File: config.mk
export PLATFORM = asap7
export DESIGN_NAME = serial_adder_seq
export DESIGN_NICKNAME = d
export VERILOG_FILES = /design/src/rtl/serial_adder_seq_pkg.sv /design/src/rtl/yAdder1.sv /design/src/rtl/serial_adder_seq.sv
export SDC_FILE = /design/constraint.sdc
export NUM_CORES = 1
export LEC_CHECK = 0
export BUFFER_PORTS_ARGS = -buffer_cell BUFx2_ASAP7_75t_R
export CAP_MARGIN = 20
export CORE_MARGIN = 0.75
export CORE_UTILIZATION = 30
export CORNER = BC
export CTS_BUF_LIST = BUFx16f_ASAP7_75t_R
export DETAILED_ROUTE_END_ITERATION = 7
export HOLD_SLACK_MARGIN = 12.0
export PLACE_DENSITY = 0.58
export SYNTH_ARGS = -nofsm -noshare
export SYNTH_HDL_FRONTEND = slang
export SYNTH_HIERARCHICAL = 1
export SYNTH_MINIMUM_KEEP_SIZE = 0
export SYNTH_SLANG_ARGS = --single-unit
File: constraint.sdc
# times in ps, capacitances in fF
create_clock -name clk -period 260 [get_ports clk]
set_input_delay 13 -clock clk [delete_from_list [all_inputs] [get_ports clk]]
set_output_delay 13 -clock clk [all_outputs]
set_load 3 [all_outputs]
File: src/rtl/serial_adder_seq_pkg.sv
// Shared types and constants for the bit-serial adder.
package serial_adder_seq_pkg;

   localparam int DATA_W = 32;

   typedef enum logic [1:0] {
      IDLE = 2'd0,
      RUN  = 2'd1,
      DONE = 2'd2
   } state_t;

endpackage

File: src/rtl/yAdder1.sv
// Combinational 1-bit full adder used as the serial adder's bit slice.
module yAdder1 (
   output logic z,
   output logic cOut,
   input  logic a,
   input  logic b,
   input  logic cin
);

   assign z    = a ^ b ^ cin;
   assign cOut = (a & b) | (cin & (a ^ b));

endmodule

File: src/rtl/serial_adder_seq.sv
// Bit-serial adder: one operand bit pair per clock through yAdder1, with the
// carry held in a flip-flop between cycles and the sum shifted in LSB-first.
module serial_adder_seq
   import serial_adder_seq_pkg::*;
#(
   parameter int WIDTH = DATA_W
) (
   input  logic             clk,
   input  logic             rst,
   input  logic             start,
   input  logic [WIDTH-1:0] a,
   input  logic [WIDTH-1:0] b,
   input  logic             cin,
   output logic             busy,
   output logic             done,
   output logic [WIDTH-1:0] sum,
   output logic             cout,
   output logic             overflow
);

   localparam int            CW   = (WIDTH > 1) ? $clog2(WIDTH) : 1;
   localparam logic [CW-1:0] LAST = CW'(WIDTH - 1);

   state_t           state, state_d;
   logic [CW-1:0]    count;
   logic [WIDTH-1:0] a_sh, b_sh, s_sh, s_next;
   logic             carry, msb_cin;
   logic             z, c_out;
   logic             load, step, last;

   yAdder1 u_bit (
      .z    (z),
      .cOut (c_out),
      .a    (a_sh[0]),
      .b    (b_sh[0]),
      .cin  (carry)
   );

   // New sum bit enters at the MSB; written as a shift so WIDTH=1 needs no special case.
   assign s_next = (s_sh >> 1) | (WIDTH'(z) << (WIDTH - 1));

   // NOTE: sequential state uses non-blocking assignments so every register
   // samples pre-edge values regardless of statement order.
   always_ff @(posedge clk or posedge rst) begin
      if (rst) state <= IDLE;
      else     state <= state_d;
   end

   // NOTE: every combinational output is given a default first so no path
   // through the case can leave it unassigned and infer a latch.
   always_comb begin
      state_d = state;
      load    = 1'b0;
      step    = 1'b0;
      last    = 1'b0;
      case (state)
         IDLE: begin
            if (start) begin
               load    = 1'b1;
               state_d = RUN;
            end
         end
         RUN: begin
            step = 1'b1;
            if (count == LAST) begin
               last    = 1'b1;
               state_d = DONE;
            end
         end
         DONE: begin
            if (start) begin
               load    = 1'b1;
               state_d = RUN;
            end else begin
               state_d = IDLE;
            end
         end
         default: state_d = IDLE;
      endcase
   end

   // NOTE: the operand/sum shift registers are plain flops, not a memory, so
   // they are cleared by reset along with the result registers.
   always_ff @(posedge clk or posedge rst) begin
      if (rst) begin
         count   <= '0;
         carry   <= 1'b0;
         a_sh    <= '0;
         b_sh    <= '0;
         s_sh    <= '0;
         sum     <= '0;
         cout    <= 1'b0;
         msb_cin <= 1'b0;
      end else if (load) begin
         a_sh  <= a;
         b_sh  <= b;
         carry <= cin;
         count <= '0;
      end else if (step) begin
         a_sh  <= a_sh >> 1;
         b_sh  <= b_sh >> 1;
         s_sh  <= s_next;
         carry <= c_out;
         if (last) begin
            sum     <= s_next;
            cout    <= c_out;
            msb_cin <= carry;
         end else begin
            count <= count + CW'(1);
         end
      end
   end

   assign busy     = (state == RUN);
   assign done     = (state == DONE);
   // Signed overflow: carry into the MSB differs from carry out of it.
   assign overflow = msb_cin ^ cout;

endmodule
* Yosys cells after proc, flatten, opt, wreduce, memory -nomap -nowiden
Index checks and enable logic that the tools add are counted.
W data, S select, Z words.
** Storage, ports and cells
- Logic and storage cells :: 49
- Output and inout bits :: 36
- Bits in registers :: 138
- Bits of input ports :: 68
** Operators by class
- Reductions and logical operators :: 7
- Eq/ne operators :: 6
- Bitwise logic cells :: 8
- Add/subtract/negate cells :: 1
- Muxes and demuxes :: 18
** Operator list (count)
- $mux W32 :: 4
- $or A31 B32 Y32 :: 1
- $mux W5 :: 3
- $mux W1 :: 8
- $pmux W2 S3 :: 1
- $reduce_and A2 Y1 :: 3
- $add A5 B1 Y5 const B :: 1
- $eq A5 B5 Y1 const B :: 1
- $mux W2 :: 2
- $ne A2 B2 Y1 const B :: 2
- $reduce_and A3 Y1 :: 1
- $xor A1 B1 Y1 :: 3
- $and A1 B1 Y1 :: 2
- $eq A2 B1 Y1 const B :: 1
- $eq A2 B2 Y1 const B :: 1
- $logic_not A2 Y1 :: 1
- $ne A2 B1 Y1 const B :: 1
- $reduce_bool A2 Y1 :: 1
- $reduce_or A2 Y1 :: 1
- $not A1 Y1 :: 1
- $or A1 B1 Y1 :: 1

* Longest topological paths before layout
Gate-level depths: netlist (run 1).
- Depth after elaboration :: 6
- Depth in mapped cells :: 7

* Cells and area by module
The synthesis (run 1) kept the hierarchy.
** By module, submodules not included
- serial_adder_seq :: cells each 577, times used 1, area an instance 93.239 µm²
- yAdder1 :: cells each 3, times used 1, area an instance 0.350 µm²

* Least setup slack after synthesis (run 1)
No wires, ideal clock.
- Path kind :: register to register
- From :: register count[3]
- To :: register sum[1]
- Slack :: 93.4 ps
- Data arrival time :: 151.9 ps
- Clock period less this slack :: 166.6 ps
- Data required time :: 245.3 ps
- Path buffers :: 2
- Cell stages (with the launch flop) :: 7
- Cell sequence :: DFFASRHQNx1 NOR2x1 AND5x2 BUFx6f BUFx12f NAND2x1 OA21x2
** On the way
- Cells in the longest elaborated chain, start to end :: 4
** RTL lines
- start: declaration :: line serial_adder_seq.sv:25 : logic [CW-1:0] count;
- start signal: assignment :: line serial_adder_seq.sv:109 : count <= count + CW'(1);
- $eq A5 B5 Y1 :: line serial_adder_seq.sv:65 : if (count == LAST) begin
- $mux W1 :: line serial_adder_seq.sv:65
- $mux W1 :: line serial_adder_seq.sv:56 : case (state)
- $reduce_and A3 Y1 (no line)
- end signal: assignment :: line serial_adder_seq.sv:105 : sum <= s_next;
- end: declaration :: line serial_adder_seq.sv:16 : output logic [WIDTH-1:0] sum,
No other way between the ends.
A chain may end at the register's enable or synchronous reset.

* Final worst setup path (run 1)
- From :: register state[0]
- To :: register a_sh[21]
** On the way
- Cells in the longest elaborated chain, start to end :: 4
- Elaborated cells between the ends (all ways) :: 8
** RTL lines
- start: declaration :: line serial_adder_seq.sv:24 : state_t state, state_d;
- start signal: assignment :: line serial_adder_seq.sv:46 : else state <= state_d;
- $eq A2 B2 Y1 / $logic_not A2 Y1 (equally long branches) :: line serial_adder_seq.sv:56
- $reduce_or A2 Y1 (no line)
- $mux W1
- $mux W32 / $reduce_bool A2 Y1 (equally long branches)
- end signal: assignment :: line serial_adder_seq.sv:100 : a_sh <= a_sh >> 1;
- end: declaration :: line serial_adder_seq.sv:26 : logic [WIDTH-1:0] a_sh, b_sh, s_sh, s_next;
Several ways; a longest one is shown, not always the timed one.

==> results.rst, run 1 <==
.. list-table::
   :header-rows: 1

   * - Metric
     - Value
   * - Final worst slack
     - ~37 ps
   * - Routed vias
     - 7012
   * - Clock Latency Late Sink
     - 49 ps
   * - Number of nets in the final layout
     - 1077
   * - Final Cell Area
     - 130 um2
   * - Gates resized, CTS repair
     - 0
   * - Setup Buffers After CTS
     - 0
   * - Final setup skew
     - ~5.4 ps
   * - Clock transition at path regs
     - roughly 10 ps
   * - Number of levels in the clock H-tree
     - 4
   * - Sw Ratio
     - 0.343
   * - X dimension of the die
     - between 15 and 20 um
   * - Path class of the lowest-slack min-delay path
     - in2async
   * - Clock buffers created by TritonCTS
     - 17
   * - Cell-by-cell listing of the critical path
     - INVx3 -> BUFx3 -> AND3x1 -> AOI211x1 -> AO21x1 -> BUFx2
   * - Hold Worst Slack
     - ~13 ps
   * - Max-capacitance violation count
     - 0
   * - Gate count of the mapped netlist
     - 580
   * - Proportion of synthesized chip area in sequential cells
     - 0.555
   * - Footprint of the flip-flops and latches
     - 51.9 um2
   * - Finished Layout Cells
     - ~1.2k
   * - Largest net degree at the start of global routing
     - 59
   * - Total length of routed M4 wires
     - about 160 um
   * - Half-perimeter wire length of the detailed placement result
     - 1.14 mm
   * - Post-Syn Area per Cell
     - about 0.16 um2
   * - Overflow left after global routing
     - 0
   * - Cell-internal power
     - around 2.8 mW
   * - Pins Over Slew Limit
     - 0
   * - Xor/xnor cell area share of the yosys netlist
     - 0.00171
   * - Initial cell density of the core
     - 0.303
   * - Sequential group share of total power
     - 0.319
   * - Share of post-route cells with drive strength above 1
     - 0.395
   * - Die outline height
     - around 19 um
   * - Cell Area, Synth
     - 93.6 um2
   * - Status
     - finished, final reports clean
   * - RePlAce Congestion
     - around 0.52
   * - Worst Max-Slew Pin Slew
     - 124 ps
   * - Worst Setup Start Kind
     - register
   * - Vias per cell
     - 6.09
   * - CP peak stage delay
     - 48 ps
   * - Total wire length
     - 1.88 mm
   * - First-pass GRT wire length
     - 3.12 mm
   * - Placement Setup Slack
     - 58.7 ps
   * - Primary FF master, synth
     - DFFASRHQNx1_ASAP7_75t_R
   * - Peak supply drop
     - between 0.01 and 0.015 V
   * - Final worst-path cycle share
     - 0.857
   * - Post-DR wirelength/cell
     - 1.63 um
   * - Number of buffers inserted for hold repair after clock tree synthesis
     - between 150 and 200
   * - Post-route core utilization
     - 0.422
   * - Drt initial violations
     - 229
   * - Final number of hold-violating endpoints
     - 0
   * - Critical path required time
     - 300 ps
   * - Via count of the first global-routing pass
     - 6842
   * - Layout filler cell count
     - 1535
   * - Slowest cell on crit path
     - DFFASRHQNx1_ASAP7_75t_R
   * - Diode count
     - 0
   * - Top Ports
     - between 100 and 150
   * - Compound-gate portion of the synthesized area
     - 0.242
   * - Clock root buffer
     - BUFx16f_ASAP7_75t_R
   * - Post-route total power
     - 4.26 mW
   * - Async set or reset register ratio after synthesis
     - 1.00
   * - Post-synthesis to final-layout area growth
     - 39.1%
   * - Area of placed instances
     - 108 um2
   * - Unrepaired setup endpoints after global routing
     - false
   * - Placed Instances
     - 918
   * - Port-buffer cells
     - between 100 and 150
   * - Total net switching power
     - 1.46 mW
   * - M3 wire length
     - 959 um
   * - Fraction of power consumed by combinational cells
     - 0.432
   * - Post-synthesis cell type count
     - 31
   * - Standby leakage power
     - 65.5 nW
   * - Number of buffers between clock root and the deepest sink
     - 2
   * - Critical path peak fanout
     - 42
   * - Worst Setup Path Type
     - reg2reg
   * - Number of clock sinks
     - approximately 140
   * - GRT Overall Usage
     - 0.0654
   * - First-pass DRT Iterations
     - 4
   * - Count of warnings emitted by yosys
     - 33
   * - Count of state elements after synthesis
     - 137
   * - Number of remaining DRC errors
     - 0
   * - Post-layout minimum cycle time
     - 223 ps
   * - Adder and majority gate portion of the synthesized area
     - 0.00218
   * - Clock tree from TritonCTS
     - built
   * - Combined area of the multi-input logic cells
     - 33.5 um2
   * - Power per cell area
     - 32700 nW/um2
   * - Total core area
     - 309 um2
   * - Clock power share
     - 0.249
   * - Total die area
     - 367 um2
   * - Tightest slew margin relative to the limit
     - 0.613
   * - Total Neg Setup Slack
     - 0 ps
   * - Number of nets with antenna violations after routing
     - 0
   * - Worst EP arrival
     - 263 ps
   * - Simple logic cell fraction of the synthesized area
     - 0.113
   * - WL M2
     - 724 um
   * - Setup-violating endpoint count in the final report
     - 0
   * - Maximum clock rate
     - 4490 MHz
   * - Number of placement rows
     - 65
   * - Kind of capture point of the worst setup path
     - register
   * - Combinational family with the most area after synthesis
     - compound AO/OA/AOI/OAI gates
[layer usage]
metal  global-route usage  vias to the layer above  part of all wire
M1                      -                     2720                 -
M2                  0.144                     3873              0.38
M3                  0.137                      355              0.51
M4                 0.0221                       64             0.083
M5                 0.0164                        0             0.021
M6                      0                        0                 0
M7                      0                        -                 0
[critical path, delay by kind of cell (launching register included)]
family          cells  cell delay (ps)
buf+inv             3               73
compound gates      2               30
flops               1               48
simple gates        1               33
[synth_stat cells, types with 2 or more instances]
master / instances / area share
AND2x2_ASAP7_75t_R: 2 / 0.0019
AND3x1_ASAP7_75t_R: 60 / 0.056
AO21x1_ASAP7_75t_R: 63 / 0.059
AO32x1_ASAP7_75t_R: 35 / 0.044
AOI211x1_ASAP7_75t_R: 28 / 0.052
AOI21x1_ASAP7_75t_R: 32 / 0.040
BUFx2_ASAP7_75t_R: 25 / 0.019
BUFx3_ASAP7_75t_R: 10 / 0.0093
BUFx4f_ASAP7_75t_R: 3 / 0.0037
BUFx6f_ASAP7_75t_R: 9 / 0.014
DFFASRHQNx1_ASAP7_75t_R: 137 / 0.55
INVx1_ASAP7_75t_R: 74 / 0.035
INVx3_ASAP7_75t_R: 3 / 0.0023
NAND2x1_ASAP7_75t_R: 38 / 0.036
NAND2x2_ASAP7_75t_R: 2 / 0.0031
NOR2x1_ASAP7_75t_R: 4 / 0.0037
OA21x2_ASAP7_75t_R: 38 / 0.041
OR3x1_ASAP7_75t_R: 2 / 0.0019
OR4x1_ASAP7_75t_R: 3 / 0.0033
[power by group through the flow]
stage / logic, mW / clock network [mW] / registers [mW]
2_1_floorplan: 1.40 / 0 / 1.35
6_report: 1.84 / 1.06 / 1.36
4_1_cts: 1.83 / 1.08 / 1.36
3_3_place_gp: 1.48 / 0 / 1.37
5_1_grt: 1.94 / 1.10 / 1.38
3_5_place_dp: 1.49 / 0 / 1.37
[flip-flops by register name, indices dropped and copies added (netlist names)]
signal	flops
carry	1
s_sh	31
b_sh	32
count	5
sum	32
cout	1
state	2
msb_cin	1
a_sh	32
[cell usage in the layout (no fill, tap or decap)]
master	n
AND2x2_ASAP7_75t_R	2
AND3x1_ASAP7_75t_R	60
AND5x1_ASAP7_75t_R	1
AND5x2_ASAP7_75t_R	1
AO21x1_ASAP7_75t_R	63
AO221x1_ASAP7_75t_R	1
AO32x1_ASAP7_75t_R	35
AOI211x1_ASAP7_75t_R	28
AOI21x1_ASAP7_75t_R	32
BUFx16f_ASAP7_75t_R	17
BUFx2_ASAP7_75t_R	304
BUFx3_ASAP7_75t_R	11
BUFx6f_ASAP7_75t_R	6
CKINVDCx5p33_ASAP7_75t_R	2
CKINVDCx6p67_ASAP7_75t_R	1
DFFASRHQNx1_ASAP7_75t_R	137
FAx1_ASAP7_75t_R	1
INVx1_ASAP7_75t_R	74
INVx3_ASAP7_75t_R	6
INVx4_ASAP7_75t_R	4
INVx5_ASAP7_75t_R	5
NAND2x1_ASAP7_75t_R	38
NAND2x2_ASAP7_75t_R	2
NOR2x1_ASAP7_75t_R	4
NOR2x2_ASAP7_75t_R	1
OA211x2_ASAP7_75t_R	1
OA21x2_ASAP7_75t_R	38
OAI21x1_ASAP7_75t_R	1
OAI22x1_ASAP7_75t_R	1
OR3x1_ASAP7_75t_R	2
OR4x1_ASAP7_75t_R	3
OR4x2_ASAP7_75t_R	1
TIEHIx1_ASAP7_75t_R	137
XOR2x2_ASAP7_75t_R	1
[cell type report]
type                            count  share of cell area
Multi-Input combinational cell    317               0.258
Sequential cell                   137               0.399
Tap cell                          130              0.0291
Timing Repair Buffer              321               0.184
Clock buffer                       17              0.0419
Clock inverter                     15              0.0157
Inverter                           77              0.0268
Tie cell                          137              0.0460
[kinds of logic after synthesis]
| group | after synthesis |
|---|---|
| compound gates | 200 |
| xor+xnor | 1 |
| fa+ha+maj | 1 |
| buf+inv | 125 |
| flops | 137 |
| other cells | 1 |
| simple gates | 115 |
[final timing paths]
| kind | cells past startpoint | endpoint | slack [ps] | startpoint |
|---|---|---|---|---|
| max in group asynchronous | 5 | a_sh[4] | 196 | rst |
| min in group clk | 5 | a_sh[9] | 14 | a[9] |
| worst min-delay path | 5 | s_sh[31] | 13 | rst |
| worst max-delay path | 6 | a_sh[21] | 37 | state[0] |
| worst min register to register | 1 | s_sh[1] | 41 | s_sh[1] |
| worst max register to register | 6 | a_sh[21] | 37 | state[0] |
(Power assumes the default switching activity.)
==> run 2, diff against run 1 <==
Settings changed: BUFFER_PORTS_ARGS -buffer_cell BUFx2_ASAP7_75t_R to unset, DONT_BUFFER_PORTS set to 1, PLACE_DENSITY 0.58 to 0.55, SETUP_SLACK_MARGIN set to 2.0.
==> run 2 against run 1 <==
- via count fell by 2.4%
- non-clock buffer count fell by 63
- hold slack got worse by 2.2 ps
- final area fell by 4.0%
- sequential power barely moved
- register-to-register slack got worse by 29 ps
- core utilization fell by 1.7 points
- clock power barely moved
- cell count fell by 5.5%
- highest routed layer unchanged
- die area did not move
- critical path depth did not move
==> results.rst, run 2 (same netlist as run 1, synthesis figures left out) <==
.. list-table::
   :header-rows: 1

   * - Metric
     - Value
   * - Standby leakage power
     - 61.2 nW (was 65.5 nW)
   * - Routed vias
     - 6842 (was 7012)
   * - Total length of routed M4 wires
     - 149 um (was 156 um)
   * - Kind of capture point of the worst setup path
     - register (unchanged)
   * - Unrepaired setup endpoints after global routing
     - false (unchanged)
   * - First-pass GRT wire length
     - 3.07 mm (was 3.12 mm)
   * - GRT Overall Usage
     - 0.0649 (was 0.0654)
   * - Max-capacitance violation count
     - 0 (unchanged)
   * - Post-synthesis to final-layout area growth
     - 33.6% (was 39.1%)
   * - Worst Max-Slew Pin Slew
     - 199 ps (was 124 ps)
   * - Number of nets in the final layout
     - 1014 (was 1077)
   * - Number of remaining DRC errors
     - 0 (unchanged)
   * - Number of buffers between clock root and the deepest sink
     - 2 (unchanged)
   * - M3 wire length
     - 948 um (was 959 um)
   * - Highest-count cells in the layout ignoring fill and taps
     - 237 x BUFx2_ASAP7_75t_R, 137 x DFFASRHQNx1_ASAP7_75t_R, 137 x TIEHIx1_ASAP7_75t_R (was 304 x BUFx2_ASAP7_75t_R, 137 x DFFASRHQNx1_ASAP7_75t_R, 137 x TIEHIx1_ASAP7_75t_R)
   * - Sw Ratio
     - 0.338 (was 0.343)
   * - First-pass DRT Iterations
     - 4 (unchanged)
   * - Final Cell Area
     - 125 um2 (was 130 um2)
   * - Worst setup path startpoint
     - state[0] (unchanged)
   * - Die outline height
     - 19.2 um (unchanged)
   * - Post-DR wirelength/cell
     - 1.75 um (was 1.63 um)
   * - Clock transition at path regs
     - 10 ps (about the same)
   * - Total Neg Setup Slack
     - 0 ps (unchanged)
   * - Critical path required time
     - 301 ps (was 300 ps)
   * - Final setup skew
     - 4.53 ps (was 5.40 ps)
   * - Final worst-path cycle share
     - 0.970 (was 0.857)
   * - Largest net degree at the start of global routing
     - 68 (was 59)
   * - Cell-internal power
     - 2.90 mW (was 2.80 mW)
   * - WL M2
     - 765 um (was 724 um)
   * - Total wire length
     - 1.91 mm (was 1.88 mm)
   * - Number of placement rows
     - 65 (unchanged)
   * - Maximum clock rate
     - 3970 MHz (was 4490 MHz)
   * - Biggest registers after layout
     - a_sh x32, b_sh x32, sum x32 (unchanged)
   * - Drt initial violations
     - 181 (was 229)
   * - Share of post-route cells with drive strength above 1
     - 0.355 (was 0.395)
   * - Total die area
     - 367 um2 (unchanged)
   * - Pins Over Slew Limit
     - 0 (unchanged)
   * - Peak supply drop
     - 0.0148 V (was 0.0122 V)
   * - Number of clock sinks
     - 137 (unchanged)
   * - Finished Layout Cells
     - 1088 (was 1151)
   * - Critical path peak fanout
     - 67 (was 42)
   * - Clock buffers created by TritonCTS
     - 17 (unchanged)
   * - Worst EP arrival
     - 293 ps (was 263 ps)
   * - Global-route track usage on M2
     - 0.149 (was 0.144)
   * - Initial cell density of the core
     - 0.303 (unchanged)
   * - Via count of the first global-routing pass
     - 6278 (was 6842)
   * - Endpoint of the worst register-to-register path
     - a_sh[23] (was a_sh[21])
   * - Post-layout minimum cycle time
     - 252 ps (was 223 ps)
   * - Sequential group share of total power
     - 0.313 (was 0.319)
   * - Path class of the lowest-slack min-delay path
     - in2async (unchanged)
   * - Power per cell area
     - 35100 nW/um2 (was 32700 nW/um2)
   * - Slack of the worst reg-to-reg path
     - 8 ps (was 37 ps)
   * - Clock Latency Late Sink
     - 48 ps (was 49 ps)
   * - Total net switching power
     - 1.48 mW (was 1.46 mW)
   * - Vias per cell
     - 6.29 (was 6.09)
   * - Area of placed instances
     - 101 um2 (was 108 um2)
   * - Peak-usage layer in the global routing report
     - M2 (unchanged)
   * - Clock tree from TritonCTS
     - built (unchanged)
   * - Gates resized, CTS repair
     - 0 (unchanged)
   * - Post-route core utilization
     - 0.405 (was 0.422)
   * - Leading cell type in the layout, fill and taps excluded
     - BUFx2_ASAP7_75t_R (unchanged)
   * - X dimension of the die
     - 19.2 um (unchanged)
   * - Setup-violating endpoint count in the final report
     - 0 (unchanged)
   * - Number of levels in the clock H-tree
     - 4 (unchanged)
   * - Reg2Reg Launch Point
     - state[0] (unchanged)
   * - Port-buffer cells
     - 0 (was 103)
   * - Tightest slew margin relative to the limit
     - 0.377 (was 0.613)
   * - Worst Setup Path Type
     - reg2reg (unchanged)
   * - Final number of hold-violating endpoints
     - 0 (unchanged)
   * - GR Util M3
     - 0.130 (was 0.137)
   * - Clock power share
     - 0.236 (was 0.249)
   * - Overflow left after global routing
     - 0 (unchanged)
   * - M4 demand-to-capacity share in global routing
     - 0.0229 (was 0.0221)
   * - Length in cells of the worst reg-to-reg path
     - 6 (unchanged)
   * - Number of nets with antenna violations after routing
     - 0 (unchanged)
   * - Placed Instances
     - 819 (was 918)
   * - Worst Setup Start Kind
     - register (unchanged)
   * - RePlAce Congestion
     - 0.521 (was 0.518)
   * - Status
     - finished, final reports clean (unchanged)
   * - Top Ports
     - 104 (unchanged)
   * - Post-route total power
     - 4.38 mW (was 4.26 mW)
   * - Total core area
     - 309 um2 (unchanged)
   * - Clock root buffer
     - BUFx16f_ASAP7_75t_R (unchanged)
   * - Fraction of power consumed by combinational cells
     - 0.451 (was 0.432)
   * - Half-perimeter wire length of the detailed placement result
     - 1.15 mm (was 1.14 mm)
   * - Diode count
     - 0 (unchanged)
[run 2: layout make-up]
type	count	area [um2]
Tie cell	137	5.99
Fill cell	1544	184
Sequential cell	137	51.9
Multi-Input combinational cell	317	33.5
Timing Repair Buffer	258	19.6
Inverter	77	3.48
Clock inverter	15	1.24
Clock buffer	17	5.45
Tap cell	130	3.79
[run 2: metal layers]
| metal | up-vias | part of all wire |
|---|---|---|
| M4 | 60 | 0.078 |
| M1 | 2594 | - |
| M5 | 0 | 0.024 |
| M3 | 364 | 0.50 |
| M7 | - | 0 |
| M2 | 3824 | 0.40 |
| M6 | 0 | 0 |
[run 2: worst max-delay path by stage]
stage	endpoint	slack [ps]	depth (start not counted)
finish	a_sh[23]	8	6
global route	a_sh[23]	5	6
CTS	a_sh[0]	23	6
detailed placement	a_sh[26]	41	5
global placement	a_sh[23]	43	5
floorplan	sum[1]	93	6
[run 2: timing repair]
| item | in CTS | in global routing |
|---|---|---|
| setup buffers | 0 | 0 |
| hold buffers | 171 | 66 |
| endpoints found under the hold margin | 123 | 32 |
[run 2: power by group through the flow]
| stage | logic, mW | clock network, mW | registers, mW |
|---|---|---|---|
| 2_1_floorplan | 1.40 | 0 | 1.35 |
| 3_3_place_gp | 1.44 | 0 | 1.38 |
| 3_5_place_dp | 1.45 | 0 | 1.38 |
| 4_1_cts | 1.93 | 1.05 | 1.37 |
| 5_1_grt | 2.08 | 1.07 | 1.39 |
| 6_report | 1.98 | 1.03 | 1.37 |
[run 2: stage by stage]
stage               setup WS (ps)  hold slack, ps
floorplan                    93.4            14.5
global placement             43.1            15.6
detailed placement           41.3            15.7
CTS                          22.6           -24.9
global route                 5.07            12.2
finish                       7.83            11.2
[run 2: critical path, cell delays in order, from the launching register on]
cell                     delay (ps)
DFFASRHQNx1_ASAP7_75t_R          66
INVx3_ASAP7_75t_R                19
BUFx3_ASAP7_75t_R                39
AND3x1_ASAP7_75t_R               37
AOI211x1_ASAP7_75t_R              9
AO21x1_ASAP7_75t_R               19
BUFx2_ASAP7_75t_R                14
==> run 3, diff against run 2 <==
Settings changed: PLACE_DENSITY 0.55 to 0.53.
Clock period 260 ps to 235 ps, I/O delays scaled along.
==> run 3 against run 2 <==
- die area did not move
- clock power grew 12%
- combinational power rose by 20%
- sequential power grew 10%
- clock skew grew 3.7 ps
- cell count increased by 5.7%
- highest routed layer unchanged
==> results.rst, run 3 (same netlist as run 1, synthesis figures left out) <==
.. list-table::
   :header-rows: 1

   * - Metric
     - Value
   * - Via count of the first global-routing pass
     - 6156 (was 6278)
   * - Post-route total power
     - 5.03 mW (was 4.38 mW)
   * - Clock Latency Late Sink
     - 52 ps (was 48 ps)
   * - Peak supply drop
     - 0.0111 V (was 0.0148 V)
   * - M3 wire length
     - 1.04 mm (was 948 um)
   * - RePlAce Congestion
     - 0.524 (was 0.521)
   * - Standby leakage power
     - 64.2 nW (was 61.2 nW)
   * - Highest-count cells in the layout ignoring fill and taps
     - 297 x BUFx2_ASAP7_75t_R, 137 x DFFASRHQNx1_ASAP7_75t_R, 137 x TIEHIx1_ASAP7_75t_R (was 237 x BUFx2_ASAP7_75t_R, 137 x DFFASRHQNx1_ASAP7_75t_R, 137 x TIEHIx1_ASAP7_75t_R)
   * - Post-DR wirelength/cell
     - 1.77 um (was 1.75 um)
   * - Layout filler cell count
     - 1444 (was 1544)
   * - Top Ports
     - 104 (unchanged)
   * - Half-perimeter wire length of the detailed placement result
     - 1.19 mm (was 1.15 mm)
   * - Unrepaired setup endpoints after global routing
     - false (unchanged)
   * - Status
     - finished, final reports clean (unchanged)
   * - Number of buffers between clock root and the deepest sink
     - 2 (unchanged)
   * - Number of nets in the final layout
     - 1076 (was 1014)
   * - Vias per cell
     - 6.19 (was 6.29)
   * - Critical path peak fanout
     - 46 (was 67)
   * - Number of nets with antenna violations after routing
     - 0 (unchanged)
   * - Total Neg Setup Slack
     - 0 ps (unchanged)
   * - Biggest registers after layout
     - a_sh x32, b_sh x32, sum x32 (unchanged)
   * - Number of levels in the clock H-tree
     - 4 (unchanged)
   * - Worst EP arrival
     - 267 ps (was 293 ps)
   * - Worst setup path startpoint
     - state[0] (unchanged)
   * - GRT Overall Usage
     - 0.0657 (was 0.0649)
   * - Final number of hold-violating endpoints
     - 0 (unchanged)
   * - X dimension of the die
     - 19.2 um (unchanged)
   * - Worst Setup Start Kind
     - register (unchanged)
   * - Drt initial violations
     - 129 (was 181)
   * - Post-layout minimum cycle time
     - 223 ps (was 252 ps)
   * - Max-capacitance violation count
     - 0 (unchanged)
   * - First-pass DRT Iterations
     - 4 (unchanged)
   * - Reg2Reg Launch Point
     - state[0] (unchanged)
   * - Clock root buffer
     - BUFx16f_ASAP7_75t_R (unchanged)
   * - Die outline height
     - 19.2 um (unchanged)
   * - Final setup skew
     - 8.27 ps (was 4.53 ps)
   * - Power per cell area
     - 38700 nW/um2 (was 35100 nW/um2)
   * - Largest net degree at the start of global routing
     - 59 (was 68)
   * - Clock buffers created by TritonCTS
     - 17 (unchanged)
   * - Maximum clock rate
     - 4490 MHz (was 3970 MHz)
   * - Critical path required time
     - 279 ps (was 301 ps)
   * - Tightest slew margin relative to the limit
     - 0.456 (was 0.377)
   * - Overflow left after global routing
     - 0 (unchanged)
   * - Diode count
     - 0 (unchanged)
   * - Initial cell density of the core
     - 0.303 (unchanged)
   * - Post-synthesis to final-layout area growth
     - 39.1% (was 33.6%)
   * - Combined area of the multi-input logic cells
     - 33.5 um2 (unchanged)
   * - Final worst-path cycle share
     - 0.948 (was 0.970)
   * - Number of remaining DRC errors
     - 0 (unchanged)
   * - Number of clock sinks
     - 137 (unchanged)
   * - Hold path startpoint
     - a[27]
   * - Post-route core utilization
     - 0.421 (was 0.405)
   * - Pins Over Slew Limit
     - 0 (unchanged)
   * - Path class of the lowest-slack min-delay path
     - in2reg (was in2async)
   * - Clock transition at path regs
     - 11 ps (was 10 ps)
   * - Port-buffer cells
     - 0 (unchanged)
   * - First-pass GRT wire length
     - 3.10 mm (was 3.07 mm)
   * - Setup-violating endpoint count in the final report
     - 0 (unchanged)
   * - Gates resized, CTS repair
     - 0 (unchanged)
   * - Total core area
     - 309 um2 (unchanged)
   * - Worst Max-Slew Pin Slew
     - 174 ps (was 199 ps)
   * - Total length of routed M4 wires
     - 166 um (was 149 um)
   * - Total wire length
     - 2.04 mm (was 1.91 mm)
   * - WL M2
     - 787 um (was 765 um)
   * - Worst Setup Path Type
     - reg2reg (unchanged)
   * - Leading cell type in the layout, fill and taps excluded
     - BUFx2_ASAP7_75t_R (unchanged)
   * - Total die area
     - 367 um2 (unchanged)
   * - Kind of capture point of the worst setup path
     - register (unchanged)
   * - Share of post-route cells with drive strength above 1
     - 0.394 (was 0.355)
   * - Routed vias
     - 7122 (was 6842)
   * - Footprint of the flip-flops and latches
     - 51.9 um2 (unchanged)
   * - Clock tree from TritonCTS
     - built (unchanged)
   * - Number of placement rows
     - 65 (unchanged)
## run 3: through the flow
step | hold WS (ps) | area, um2 | setup WS (ps) | instances
2_1_floorplan | 13.2 | 99.6 | 68.4 | 716
3_3_place_gp | 14.6 | 101 | 44.4 | 821
3_5_place_dp | 14.5 | 101 | 46.8 | 821
4_1_cts | -33.0 | 121 | 5.06 | 1024
5_1_grt | 12.1 | 130 | 3.80 | 1150
6_report | 11.4 | 130 | 12.2 | 1150
## run 3: critical path: stages (launching register included)
cell and delay [ps]:
DFFASRHQNx1_ASAP7_75t_R 48, INVx3_ASAP7_75t_R 28, BUFx6f_ASAP7_75t_R 29, AND3x1_ASAP7_75t_R 30, AOI211x1_ASAP7_75t_R 9, AO21x1_ASAP7_75t_R 19, BUFx2_ASAP7_75t_R 13, BUFx2_ASAP7_75t_R 13
## run 3: power by group
part	internal, mW	switching, mW	total [mW]
combinational	1.33	1.04	2.37
clock	0.699	0.454	1.15
sequential	1.31	0.203	1.51
total	3.33	1.70	5.03
## run 3: path summary, 6_finish.rpt
kind | to | slack, ps | cells after the start
worst min register to register | s_sh[1] | 41 | 1
min in group asynchronous | b_sh[23] | 23 | 6
worst max register to register | a_sh[22] | 12 | 7
worst min-delay path | a_sh[27] | 11 | 5
max in group asynchronous | a_sh[20] | 146 | 6
worst max-delay path | a_sh[22] | 12 | 7
## run 3: area by class of cell
type                    instances  area share
well taps                     130      0.0291
tie cells                     137      0.0460
clock inverters                15      0.0127
inverters                      77      0.0268
clock buffers                  17      0.0419
multi-input cells             317       0.258
repair buffers                320       0.187
flip-flops and latches        137       0.399
## run 3: metal layers
| metal | share of wire | GRT usage | up-vias |
|---|---|---|---|
| M4 | 0.082 | 0.0230 | 54 |
| M7 | 0 | 0 | - |
| M2 | 0.39 | 0.153 | 3958 |
| M3 | 0.51 | 0.130 | 392 |
| M5 | 0.022 | 0.0160 | 0 |
| M1 | - | - | 2718 |
| M6 | 0 | 0 | 0 |
## run 3: what timing repair did
item / in CTS / in global routing
hold buffers: 171 / 126
hold endpoints to repair: 114 / 64
setup buffers: 0 / 0
endpoints found under the setup margin: 0 / 0
